## src/rtl/spi_minion_frontend.sv

```systemverilog
// SPI mode-0 minion front-end: pad synchronisers, MOSI deserialiser into a small
// receive FIFO, MISO serialiser. Define SPI_MINION_PARITY_EN to add the parity output.
module spi_minion_frontend #(
  parameter int BIT_WIDTH = 8,
  parameter int DEPTH     = 2
) (
  input  logic                 clk,
  input  logic                 reset,
  input  logic                 cs,
  input  logic                 sclk,
  input  logic                 mosi,
  output logic                 miso,
  output logic [BIT_WIDTH-1:0] recv_msg,
  output logic                 recv_val,
  input  logic                 recv_rdy,
  input  logic [BIT_WIDTH-1:0] send_msg,
  input  logic                 send_val,
  output logic                 send_rdy,
  output logic                 overflow,
  output logic                 parity
);
  localparam int CW = $clog2(BIT_WIDTH);
  localparam int PW = $clog2(DEPTH) + 1;
  localparam int IW = (DEPTH > 1) ? $clog2(DEPTH) : 1;

  logic r_cs_m, r_cs_s, r_cs_p;
  logic r_sclk_m, r_sclk_s, r_sclk_p;
  logic r_mosi_m, r_mosi_s;

  // two-flop synchronisers; the _p stage gives edge detection on sclk and cs
  always_ff @(posedge clk or negedge reset) begin
    if (!reset) begin
      {r_cs_m, r_cs_s, r_cs_p}       <= '0;
      {r_sclk_m, r_sclk_s, r_sclk_p} <= '0;
      {r_mosi_m, r_mosi_s}           <= '0;
    end else begin
      {r_cs_m, r_cs_s, r_cs_p}       <= {cs, r_cs_m, r_cs_s};
      {r_sclk_m, r_sclk_s, r_sclk_p} <= {sclk, r_sclk_m, r_sclk_s};
      {r_mosi_m, r_mosi_s}           <= {mosi, r_mosi_m};
    end
  end

  logic                 w_rise, w_fall, w_cs_fall, w_cs_rise;
  logic                 w_rx, w_tx, w_done, w_start;
  logic [CW-1:0]        r_cnt;
  logic [BIT_WIDTH-1:0] r_rx_sr, r_tx_sr, w_word;

  assign w_rise    = r_sclk_s & ~r_sclk_p;
  assign w_fall    = ~r_sclk_s & r_sclk_p;
  assign w_cs_fall = ~r_cs_s & r_cs_p;
  assign w_cs_rise = r_cs_s & ~r_cs_p;
  assign w_rx      = w_rise & ~r_cs_s;
  assign w_tx      = w_fall & ~r_cs_s;
  assign w_word    = {r_rx_sr[BIT_WIDTH-2:0], r_mosi_s};
  assign w_done    = w_rx & (r_cnt == CW'(BIT_WIDTH - 1));
  // a completed word inside the same cs window starts the next frame immediately
  assign w_start   = w_cs_fall | w_done;
  assign send_rdy  = w_start & send_val;
  assign miso      = r_tx_sr[BIT_WIDTH-1];

  always_ff @(posedge clk or negedge reset) begin
    if (!reset) begin
      r_cnt   <= '0;
      r_rx_sr <= '0;
      r_tx_sr <= '0;
    end else begin
      if (w_rx) r_rx_sr <= w_word;
      if (w_cs_rise || w_cs_fall || w_done) r_cnt <= '0;
      else if (w_rx)                        r_cnt <= r_cnt + CW'(1);
      if (w_start)   r_tx_sr <= send_val ? send_msg : '0;
      else if (w_tx) r_tx_sr <= {r_tx_sr[BIT_WIDTH-2:0], 1'b0};
    end
  end

  logic [BIT_WIDTH-1:0] r_mem [DEPTH];
  logic [PW-1:0]        r_wr, r_rd, w_count;
  logic [IW-1:0]        w_wr_idx, w_rd_idx;
  logic                 w_full, w_empty, w_pop, w_push;

  assign w_count  = r_wr - r_rd;
  assign w_full   = (w_count == PW'(DEPTH));
  assign w_empty  = (r_wr == r_rd);
  assign w_wr_idx = IW'(r_wr % PW'(DEPTH));
  assign w_rd_idx = IW'(r_rd % PW'(DEPTH));
  assign w_pop    = ~w_empty & recv_rdy;
  // a pop in the same cycle frees a slot, so a full FIFO can still accept
  assign w_push   = w_done & (~w_full | w_pop);
  assign recv_val = ~w_empty;
  assign recv_msg = r_mem[w_rd_idx];

  always_ff @(posedge clk) begin
    if (w_push) r_mem[w_wr_idx] <= w_word;
  end

  always_ff @(posedge clk or negedge reset) begin
    if (!reset) begin
      r_wr     <= '0;
      r_rd     <= '0;
      overflow <= 1'b0;
    end else begin
      if (w_push)           r_wr     <= r_wr + PW'(1);
      if (w_pop)            r_rd     <= r_rd + PW'(1);
      if (w_done && !w_push) overflow <= 1'b1;
    end
  end

`ifdef SPI_MINION_PARITY_EN
  always_ff @(posedge clk or negedge reset) begin
    if (!reset)      parity <= 1'b0;
    else if (w_push) parity <= ^w_word;
  end
`else
  assign parity = 1'b0;
`endif

endmodule
```

## config.mk

```make
export PLATFORM = asap7
export DESIGN_NAME = spi_minion_frontend
export DESIGN_NICKNAME = d
export VERILOG_FILES = /design/src/rtl/spi_minion_frontend.sv
export SDC_FILE = /design/constraint.sdc
export NUM_CORES = 1
export LEC_CHECK = 0
export BUFFER_PORTS_ARGS = -buffer_cell BUFx3_ASAP7_75t_R
export CELL_PAD_IN_SITES_DETAIL_PLACEMENT = 1
export CELL_PAD_IN_SITES_GLOBAL_PLACEMENT = 2
export CORE_MARGIN = 1.5
export CORE_UTILIZATION = 40
export CORNER = BC
export DETAILED_ROUTE_END_ITERATION = 7
export GPL_TIMING_DRIVEN = 0
export PLACE_DENSITY_LB_ADDON = 0.1
export SKIP_CTS_REPAIR_TIMING = 1
export SLEW_MARGIN = 20
export SYNTH_ARGS = -nofsm -noshare
export SYNTH_HDL_FRONTEND = slang
export SYNTH_SLANG_ARGS = --single-unit
export TNS_END_PERCENT = 10
```

## constraint.sdc

```tcl
# times in ps, capacitances in fF
create_clock -name clk -period 210 [get_ports clk]
set_clock_uncertainty 10 [all_clocks]
set_input_delay 42 -clock clk [delete_from_list [all_inputs] [get_ports clk]]
set_output_delay 42 -clock clk [all_outputs]
set_load 0.5 [all_outputs]
```

== After elaboration in Yosys (flattened, before gate mapping) ==
Memory sizes are Yosys's and may differ from the RTL's.
Cells that the tools add are included.

* Register bits after elaboration: 31
* Bits in writable memories: 16
* Memories: 1

* Add/subtract/negate cells: 4
* Eq/ne operators: 3
* Multiplexer cells: 7
* Bitwise gates (word level): 18
* Reductions and logical operators: 6

{| class="wikitable"
|+ Memories
! name !! words !! width !! rd ports !! clocked after Yosys merged registers in !! write ports !! RTL line !! RTL
|-
| r_mem || 2 || 8 || 1 || 0 || 1 || 75 || <nowiki>logic [BIT_WIDTH-1:0] r_mem [DEPTH];</nowiki>
|}

{| class="wikitable"
|+ Operators by type and width
! operator !! count
|-
| 2-to-1 mux 8 bit || 3
|-
| bitwise AND 1 bit || 10
|-
| 2-to-1 mux 3 bit || 2
|-
| inverter 1 bit || 6
|-
| adder 2 x 1 -> 2 bit (second input constant) || 2
|-
| nonzero test 2 bit || 2
|-
| adder 3 x 1 -> 3 bit (second input constant) || 1
|-
| == test 3 bit (second input constant) || 1
|-
| == test 2 bit || 1
|-
| == test 2 bit (second input constant) || 1
|-
| logical OR 1 bit || 2
|-
| 2-to-1 mux 1 bit || 2
|-
| OR 1 bit || 2
|-
| subtractor 2 bit || 1
|-
| logical AND 1 bit || 1
|-
| zero test 1 bit || 1
|}

== Logic depth before layout (Yosys ltp) ==
Gate-level depths: netlist of run 1.

* Depth in word-level cells: 7
* Depth in mapped cells: 6
* Depth with buffers taken out: 4

== Worst setup path after synthesis of run 1 ==
No wires, ideal clock.

* Path kind: register -> output
* From: register r_cs_s
* To: output send_rdy
* Arrival: 140.6 ps
* Data required time: 158.0 ps
* Setup slack: 17.4 ps
* Cell stages (with the launch flop): 6
* Path buffers: 2
* Cells stage by stage: DFFASRHQNx1 -> BUFx3 -> AND2x4 -> AO32x1 -> BUFx3 -> AND2x2

* Word-level cells in the longest chain between the ends: 5
* Elaborated cells on any way between the ends: 6
* Classes of those cells: 6 x bitwise

{| class="wikitable"
|+ RTL lines
! element !! RTL line !! RTL
|-
| start, declared || 26 || <nowiki>logic r_cs_m, r_cs_s, r_cs_p;</nowiki>
|-
| start signal, assigned || 37 || <nowiki>{r_cs_m, r_cs_s, r_cs_p} <= {cs, r_cs_m, r_cs_s};</nowiki>
|-
| inverter 1 bit (*) || 50, 52 ||
|-
| bitwise AND 1 bit || 52 || <nowiki>assign w_rx = w_rise & ~r_cs_s;</nowiki>
|-
| bitwise AND 1 bit || 55 || <nowiki>assign w_done = w_rx & (r_cnt == CW'(BIT_WIDTH - 1));</nowiki>
|-
| OR 1 bit (*) || 57 || <nowiki>assign w_start = w_cs_fall | w_done;</nowiki>
|-
| bitwise AND 1 bit (*) || 58 || <nowiki>assign send_rdy = w_start & send_val;</nowiki>
|-
| end, declared || 18 || <nowiki>output logic send_rdy,</nowiki>
|}

Every way passes the cells marked *; elsewhere a longest branch is shown, timed or not.

== Final worst setup path of run 1 ==
Ends and elaborated chain as after synthesis.

==> impl_metrics.py, run 1 <==
metrics = {
    "finish": {
        "instances_no_fill": 342,
        "areaGrowthSynthToFinish_pct": 22.6,
        "n_fill_cell": 507,
        "drive_gt1_share_pct": 36.7,
        "fin_nets": 292,
        "multi_input_area_um2": 13.8,
        "antenna_cells": 0,
        "seqCellArea_um2": 16.4,
    },
    "global_routing": {
        "grt.busiest_layer": "M3",
        "grt_pass1_vias": 1961,
        "track_usage_pct": 5.03,
        "grt.m4_usage_pct": 2.09,
        "use_m2_pct": 10.5,
        "grt_max_degree": 32,
        "grt_pass1_wl_um": 924,
        "grt_overflow_total": 0,
        "m3_usage_pct": 10.5,
    },
    "sta": {
        "hold_violations": 0,
        "min_period_over_period_pct": 116,
        "worst_pin_slew_ps": 70.3,
        "rsz0062_at_grt": "yes",
        "setup_viol": 1,
        "tns_ps": -33.5,
        "finalMaxSlewViolations": 0,
        "slew_headroom_pct": 78.0,
        "clock.fmax_mhz": 4110,
        "final.setup.worst_slack_ps": -33.5,
        "fin_crit_ps": 244,
    },
    "synthesis": {
        "ys.flop_type": "DFFASRHQNx1",
        "synthCells": 203,
        "yosysWarnings": 1,
        "synth-async-reset-ratio_pct": 66.0,
        "synthTopCellsByArea": "DFFASRHQNx1, DFFHQNx1, AOI21x1, OA21x2, AND3x1",
        "yosys-top-cells-count": "AOI21x1, DFFASRHQNx1, AND3x1, OA21x2, DFFHQNx1",
        "synth_area_um2": 32.0,
        "synth.largest_area_cell": "DFFASRHQNx1",
        "ys_types": 32,
        "synth_top_area_share_pct": 36.8,
        "yosysMostFrequentCell": "AOI21x1",
        "ys_seq_area_share_pct": 51.4,
        "synth-seq-cells": 47,
        "synth.avg_cell_area_um2": 0.157,
    },
    "cts": {
        "clkSlewWorstSetupHoldPaths_ps": 33,
        "root_buffer": "BUFx2",
        "cts_buffer_depth": 2,
        "cts_num_sinks": 47,
        "clk_latency_ps": 41,
        "h-tree-depth": 2,
        "cts_tree": "built",
        "cts_buffers": 5,
    },
    "job": {
        "drv_cap": 0,
    },
    "routing": {
        "wirelength_um": 538,
        "first_iter_violations": 48,
        "wire_per_inst_um": 1.57,
        "drtAntennaViolNets": 0,
        "vias": 1984,
        "firstDrtPassIters": 2,
        "viasPerCell": 5.80,
        "post-route-drc-count": 0,
    },
    "setup_path": {
        "r2r_start": "r_cnt[1]$_DFFE_PN0P_",
        "cp.required_ps": 158,
        "crit_chain": "BUFx6f > AND2x4 > AO32x1 > BUFx6f > AND2x4 > BUFx6f",
        "crit_path_end_kind": "output port",
        "slowest_delay_ps": 53,
        "path_buf_inv": 3,
        "cp-start-kind": "register",
        "worstPathMaxFanout": 7,
        "reg2reg_slack_ps": 7,
        "timing.critical_path.mode_cell": "BUFx6f",
        "critPathTopFamily": "flip-flops",
        "cp.arrival_ps": 192,
        "critPathSlowestCell": "DFFASRHQNx1",
        "critical_path.startpoint": "r_cs_s$_DFF_PN0_",
        "path_class": "reg -> out",
    },
    "floorplanning": {
        "die_w_um": 11.9,
        "ioPinCount": 28,
        "core-area_um2": 77.0,
        "start_util_pct": 41.5,
        "die_h_um": 11.9,
        "fp-row-count": 32,
        "die_area_um2": 143,
    },
    "place": {
        "io_buffers": 25,
        "place_inst": 322,
        "globalplace.congestion": 0.520,
        "dp_hpwl_um": 400,
    },
    "min_path": {
        "hold_path.class": "in -> async",
    },
    "pwr": {
        "irDropWorstVdd_uv": 5570,
        "p_leak_nw": 22.9,
        "powerDensity_nw_per_um2": 18400,
    },
    "run_status": {
        "status": "complete, but fails checks",
        "violations": "setup timing",
    },
}
## metrics by stage
step	total power (W)	setup slack (ps)	hold WS, ps	util, %	instance area (µm²)
global route	0.000749	-39.5	4.49	50.9	39.2
CTS	0.000713	-53.5	-14.7	49.2	37.9
finish	0.000722	-33.5	5.15	50.9	39.2
global placement	0.000564	-3.72	21.1	48.5	37.3
floorplan	0.000526	17.4	15.1	-	33.3
detailed placement	0.000566	-4.13	21.4	48.5	37.3
## where the power goes
part / leakage [nW] / total, W / internal [W] / switching, W
Clock: 0.348 / 0.000152 / 0.0000399 / 0.000112
Combinational: 17.0 / 0.000196 / 0.0000967 / 0.0000993
Sequential: 5.57 / 0.000374 / 0.000334 / 0.0000403
## logic make-up (layout without fill, tap and decap cells)
kind of cell	count (synthesis)	count (layout)	synth area share, %
AO/OA/AOI/OAI	67	67	23.1
XOR/XNOR	8	8	4.06
buffers and inverters	26	71	5.29
flip-flops	47	47	51.4
other	2	32	0.274
AND/OR/NAND/NOR	53	53	15.9
## area by class of cell
| cell class | instances | share of cell area, % |
|---|---|---|
| Tie cell | 32 | 3.57 |
| Clock inverter | 3 | 0.521 |
| Tap cell | 64 | 4.76 |
| Timing Repair Buffer | 37 | 8.15 |
| Inverter | 14 | 1.71 |
| Sequential cell | 47 | 41.9 |
| Clock buffer | 5 | 0.930 |
| Buffer | 12 | 3.20 |
| Multi-Input combinational cell | 128 | 35.3 |
## layout by cell type, fill, tap and decap left out, types with 3 or more instances in the layout
master and instances:
XNOR2x2 5, AO21x1 8, AND2x2 10, AND4x1 7, BUFx3 30, AND3x1 18, AOI21x1 37, DFFASRHQNx1 31
OA21x2 18, TIEHIx1 31, NAND2x1 3, DFFHQNx1 16, OR3x1 3, BUFx2 18, INVx1 12, BUFx6f 6
## metal layers
metal / wire length [µm] / share of wire, %
M2: 215 / 40
M5: 15 / 2.8
M6: 0 / 0
M3: 269 / 50
M4: 38 / 7.1
M7: 0 / 0
## final timing paths
path | to | cells past startpoint
worst max register to register | r_wr[1]$_DFFE_PN0P_ | 5
min in group clk | r_tx_sr[5]$_DFFE_PN0P_ | 3
worst max-delay path | send_rdy | 6
worst min-delay path | r_tx_sr[1]$_DFFE_PN0P_ | 2
worst min register to register | r_mosi_s$_DFF_PN0_ | 1
max in group asynchronous | r_rx_sr[4]$_DFFE_PN0P_ | 2
## flip-flops by register name, indices dropped and copies added, names as in the netlist
| signal | cells |
|---|---|
| r_mosi_m | 1 |
| r_rd | 2 |
| overflow | 1 |
| r_cs_m | 1 |
| r_sclk_p | 1 |
| r_sclk_m | 1 |
| r_sclk_s | 1 |
| r_mem | 16 |
| r_tx_sr | 8 |
| r_cnt | 3 |
| r_mosi_s | 1 |
| r_cs_s | 1 |
| r_rx_sr | 7 |
| r_wr | 2 |
| r_cs_p | 1 |
## worst reg2reg max path: cells and delay by family (launching register included)
kind,cells,stage delay (ps)
buffers and inverters,1,17
DFF,1,59
xor gates and xnor gates,1,21
and+or+nand+nor,3,85
Note: power is estimated with default switching activity, not from simulation.
==> run 2: changes to the inputs <==
- BUFFER_PORTS_ARGS: -buffer_cell BUFx3_ASAP7_75t_R -> -buffer_cell BUFx2_ASAP7_75t_R
- clock period: 210 -> 240 ps (I/O delays scaled with it)
==> impl_metrics.py, run 2 (synthesized netlist as in run 1, its figures left out) <==
metrics = {
    "pwr": {
        "p_switching_w": 0.000212,
        "netSwitchingFraction_pct": 33.9,
        "seq_power_share_pct": 52.1,
        "p_leak_nw": 21.8,
        "clkPwrFrac_pct": 22.2,
        "irDropWorstVdd_uv": 5600,
        "powerDensity_nw_per_um2": 16300,
        "p_comb_share_pct": 25.7,
        "internal_power_w": 0.000414,
    },
    "finish": {
        "n_fill_cell": 529,
        "final_core_util_pct": 50.0,
        "areaGrowthSynthToFinish_pct": 20.4,
        "design_area_um2": 38.5,
        "antenna_cells": 0,
        "largestRegisters": "r_mem x16, r_tx_sr x8, r_rx_sr x7",
        "largest_register_ffs": 16,
        "fin_nets": 288,
        "drive_gt1_share_pct": 35.8,
        "largest_register": "r_mem",
        "final_common_cell": "BUFx2",
        "final_cell_mix": "BUFx2, AOI21x1, DFFASRHQNx1, TIEHIx1",
    },
    "run_status": {
        "violations": "setup timing",
        "status": "complete, but fails checks",
    },
    "floorplanning": {
        "ioPinCount": 28,
        "core-area_um2": 77.0,
        "die_h_um": 11.9,
        "start_util_pct": 41.5,
        "fp-row-count": 32,
        "die_w_um": 11.9,
        "die_area_um2": 143,
    },
    "sta": {
        "finalMaxSlewViolations": 0,
        "fin_crit_ps": 254,
        "hold_slack_ps": 3.68,
        "min_period_over_period_pct": 106,
        "slew_headroom_pct": 68.1,
        "hold_violations": 0,
        "setup_viol": 1,
        "rsz0062_at_grt": "yes",
        "worst_pin_slew_ps": 102,
        "final.setup.worst_slack_ps": -13.9,
        "clock.fmax_mhz": 3940,
        "tns_ps": -13.9,
    },
    "setup_path": {
        "r2r_start": "r_cnt[1]$_DFFE_PN0P_",
        "critPathSlowestCell": "DFFASRHQNx1",
        "cp.arrival_ps": 196,
        "critical_path.startpoint": "r_cs_s$_DFF_PN0_",
        "critPathTopFamily": "flip-flops",
        "crit_chain": "BUFx6f > AND2x4 > AO32x1 > BUFx6f > AND2x4 > BUFx6f",
        "timing.critical_path.mode_cell": "BUFx6f",
        "cp-start-kind": "register",
        "path_class": "reg -> out",
        "crit_path_end_kind": "output port",
        "slowest_delay_ps": 53,
        "cp.required_ps": 182,
        "path_buf_inv": 3,
        "worstPathMaxFanout": 8,
    },
    "cts": {
        "clk_latency_ps": 42,
        "root_buffer": "BUFx2",
        "cts_num_sinks": 47,
        "cts_buffer_depth": 2,
        "cts_buffers": 5,
        "clkSlewWorstSetupHoldPaths_ps": 31,
        "cts_tree": "built",
        "h-tree-depth": 2,
    },
    "job": {
        "drv_cap": 0,
    },
    "place": {
        "dp_hpwl_um": 408,
        "dpl-instance-area_um2": 37.0,
        "dp_slack_ps": 17.8,
        "io_buffers": 25,
        "globalplace.congestion": 0.522,
    },
    "min_path": {
        "min_from": "cs",
        "hold_path.class": "in -> reg",
    },
    "routing": {
        "first_iter_violations": 53,
        "wirelength_um": 560,
        "wire_per_inst_um": 1.66,
        "post-route-drc-count": 0,
        "firstDrtPassIters": 3,
        "drtAntennaViolNets": 0,
        "viasPerCell": 6.08,
        "vias": 2054,
    },
    "global_routing": {
        "grt_max_degree": 32,
        "grt_pass1_vias": 2007,
        "track_usage_pct": 5.14,
        "grt_pass1_wl_um": 947,
        "grt.m4_usage_pct": 2.06,
        "m3_usage_pct": 10.5,
        "grt.busiest_layer": "M2",
        "grt_overflow_total": 0,
        "use_m2_pct": 11.2,
    },
}
-- run 2: changes by cell type in the layout (fill, tap and decap cells not counted), sizes merged --
cell and change:
BUF -1, INV -3
-- run 2: through the flow --
| stage | total power (W) | std cells |
|---|---|---|
| 2_1_floorplan | 0.000460 | 233 |
| 3_3_place_gp | 0.000491 | 322 |
| 3_5_place_dp | 0.000492 | 322 |
| 4_1_cts | 0.000624 | 330 |
| 5_1_grt | 0.000648 | 338 |
| 6_report | 0.000626 | 338 |
-- run 2: per-layer routing --
layer	wire (µm)	vias to the layer above
M7	0	-
M6	0	0
M5	15	0
M4	44	17
M3	280	67
M2	220	1171
M1	-	799
-- run 2: layout make-up --
| cell class | instances | area [µm²] | share of cell area [%] |
|---|---|---|---|
| timing repair buffer | 33 | 2.55 | 6.63 |
| sequential | 47 | 16.4 | 42.7 |
| buffer | 12 | 1.18 | 3.07 |
| clock buffer | 8 | 0.598 | 1.55 |
| tie | 32 | 1.40 | 3.64 |
| multi-input combinational | 128 | 13.8 | 35.9 |
| tap | 64 | 1.87 | 4.85 |
| inverter | 14 | 0.642 | 1.67 |
-- run 2: worst paths after layout --
kind | end | slack [ps] | cells after the start
worst min register to register | r_sclk_s$_DFF_PN0_ | 22 | 1
min in group asynchronous | r_sclk_m$_DFF_PN0_ | 9 | 1
worst min-delay path | r_cs_m$_DFF_PN0_ | 4 | 2
worst max-delay path | send_rdy | -14 | 6
worst max register to register | r_wr[1]$_DFFE_PN0P_ | 32 | 5
max in group asynchronous | r_rx_sr[2]$_DFFE_PN0P_ | 187 | 1
-- run 2: power groups by stage --
stage	Combinational, W	Clock (W)	Sequential [W]
2_1_floorplan	0.000129	0	0.000332
5_1_grt	0.000169	0.000150	0.000329
3_3_place_gp	0.000155	0	0.000336
4_1_cts	0.000157	0.000141	0.000327
3_5_place_dp	0.000156	0	0.000336
6_report	0.000161	0.000139	0.000326
-- run 2: worst register-to-register path, stage by stage, from the launching register on --
cell and delay, ps:
DFFASRHQNx1 59, OR3x2 31, OR4x1 30, BUFx6f 18, NOR2x2 26, XNOR2x1 22
==> run 3: changes to the inputs <==
- SKIP_CTS_REPAIR_TIMING: 1 -> default
==> impl_metrics.py, run 3 (synthesized netlist as in run 1, its figures left out) <==
metrics = {
    "global_routing": {
        "grt_overflow_total": 0,
        "grt_pass1_vias": 2046,
        "track_usage_pct": 5.28,
        "grt_max_degree": 32,
        "grt_pass1_wl_um": 969,
    },
    "routing": {
        "wire_per_inst_um": 1.66,
        "post-route-drc-count": 0,
        "wirelength_um": 571,
        "firstDrtPassIters": 3,
        "first_iter_violations": 81,
        "drtAntennaViolNets": 0,
        "vias": 2050,
        "viasPerCell": 5.98,
    },
    "floorplanning": {
        "start_util_pct": 41.5,
        "ioPinCount": 28,
        "fp-row-count": 32,
        "core-area_um2": 77.0,
        "die_area_um2": 143,
        "die_w_um": 11.9,
        "die_h_um": 11.9,
    },
    "sta": {
        "slew_headroom_pct": 68.2,
        "setup_viol": 0,
        "finalMaxSlewViolations": 0,
        "fin_crit_ps": 229,
        "min_period_over_period_pct": 95.4,
        "final.setup.worst_slack_ps": 11.1,
        "rsz0062_at_grt": "no",
        "worst_pin_slew_ps": 102,
        "clock.fmax_mhz": 4370,
        "hold_violations": 0,
    },
    "place": {
        "io_buffers": 25,
        "dp_slack_ps": 17.8,
        "dp_hpwl_um": 408,
        "globalplace.congestion": 0.522,
    },
    "setup_path": {
        "cp.required_ps": 182,
        "crit_path_end_kind": "output port",
        "critPathSlowestCell": "DFFASRHQNx1",
        "worstPathMaxFanout": 4,
        "worst-r2r-cell-count": 5,
        "r2r_start": "r_cnt[0]$_DFFE_PN0P_",
        "cp.arrival_ps": 171,
        "cp-start-kind": "register",
        "path_class": "reg -> out",
        "slowest_delay_ps": 55,
        "worstReg2RegEnd": "r_wr[1]$_DFFE_PN0P_",
        "crit_chain": "NOR3x1 > AO32x1 > AND2x4 > BUFx6f",
        "reg2reg_slack_ps": 34,
    },
    "pwr": {
        "irDropWorstVdd_uv": 5230,
        "p_leak_nw": 22.3,
        "netSwitchingFraction_pct": 33.8,
        "seq_power_share_pct": 52.1,
        "powerDensity_nw_per_um2": 16100,
        "internal_power_w": 0.000414,
        "clkPwrFrac_pct": 22.0,
        "p_comb_share_pct": 25.9,
        "p_switching_w": 0.000211,
    },
    "cts": {
        "h-tree-depth": 2,
        "cts_buffers": 5,
        "cts_buffer_depth": 2,
        "cts_num_sinks": 47,
        "root_buffer": "BUFx2",
        "clkSlewWorstSetupHoldPaths_ps": 30,
        "clk_latency_ps": 41,
        "cts_tree": "built",
    },
    "min_path": {
        "min_from": "cs",
        "whs_path_depth": 2,
        "hold_path.class": "in -> reg",
        "min_to": "r_cs_m$_DFF_PN0_",
    },
    "finish": {
        "final_core_util_pct": 50.4,
        "largest_register_ffs": 16,
        "largestRegisters": "r_mem x16, r_tx_sr x8, r_rx_sr x7",
        "final_cell_mix": "BUFx2, AOI21x1, DFFASRHQNx1, TIEHIx1",
        "drive_gt1_share_pct": 36.9,
        "largest_register": "r_mem",
        "antenna_cells": 0,
        "areaGrowthSynthToFinish_pct": 21.4,
        "final_common_cell": "BUFx2",
        "fin_nets": 293,
    },
    "run_status": {
        "status": "complete, no violations",
    },
    "job": {
        "drv_cap": 0,
    },
}
run 3: cell type report:
class | count | area (µm²)
plain buffers | 10 | 0.889
clock buffers | 8 | 0.598
fillers | 535 | 38.2
inverters | 14 | 0.642
multi-input cells | 128 | 13.8
flip-flops and latches | 47 | 16.4
well taps | 64 | 1.87
tie cells | 32 | 1.40
repair buffers | 40 | 3.16
run 3: what timing repair did:
action,4_1_cts,5_1_grt
hold buffers,3,0
setup endpoints to repair,9,1
pin swaps,1,3
setup buffers,5,7
resized for setup,6,0
hold endpoints to repair,3,0
run 3: power by group through the flow:
stage               sequential [W]  combinational [W]  clock [W]
detailed placement        0.000336           0.000156          0
finish                    0.000326           0.000162   0.000138
global route              0.000329           0.000170   0.000149
CTS                       0.000327           0.000163   0.000141
global placement          0.000336           0.000155          0
floorplan                 0.000332           0.000129          0
run 3: critical path: cells and delay by family (launching register included):
kind | cells | cell delay, ps
and+or+nand+nor | 2 | 32
DFF | 1 | 55
buffers and inverters | 1 | 11
AOI/OAI and AO/OA | 1 | 31
run 3: worst max path at each step:
stage | from | end | slack (ps) | depth (start not counted)
after CTS | r_sclk_s$_DFF_PN0_ | send_rdy | -3 | 5
after floorplan | r_cs_s$_DFF_PN0_ | send_rdy | 41 | 5
after detailed placement | r_cs_s$_DFF_PN0_ | send_rdy | 18 | 6
final | r_cnt[0]$_DFFE_PN0P_ | send_rdy | 11 | 4
after global placement | r_cs_s$_DFF_PN0_ | send_rdy | 18 | 6
after global routing | r_cnt[0]$_DFFE_PN0P_ | send_rdy | 2 | 4
run 3: through the flow:
step                setup TNS [ps]  cell area [µm²]  hold slack (ps)  cells  power (W)
floorplan                        0             33.3             20.8    233   0.000460
global placement                 0             37.0             21.1    322   0.000491
detailed placement               0             37.0             21.7    322   0.000492
CTS                          -3.44             38.5             3.73    338   0.000630
global route                     0             38.8             1.09    343   0.000649
finish                           0             38.8             4.42    343   0.000626
run 3: metal layers:
metal	track usage, %	wire, µm	vias to the layer above
M3	11.0	289	68
M5	1.39	14	0
M6	0	0	0
M2	11.3	219	1156
M4	2.03	48	17
M1	-	-	809
M7	0	0	-
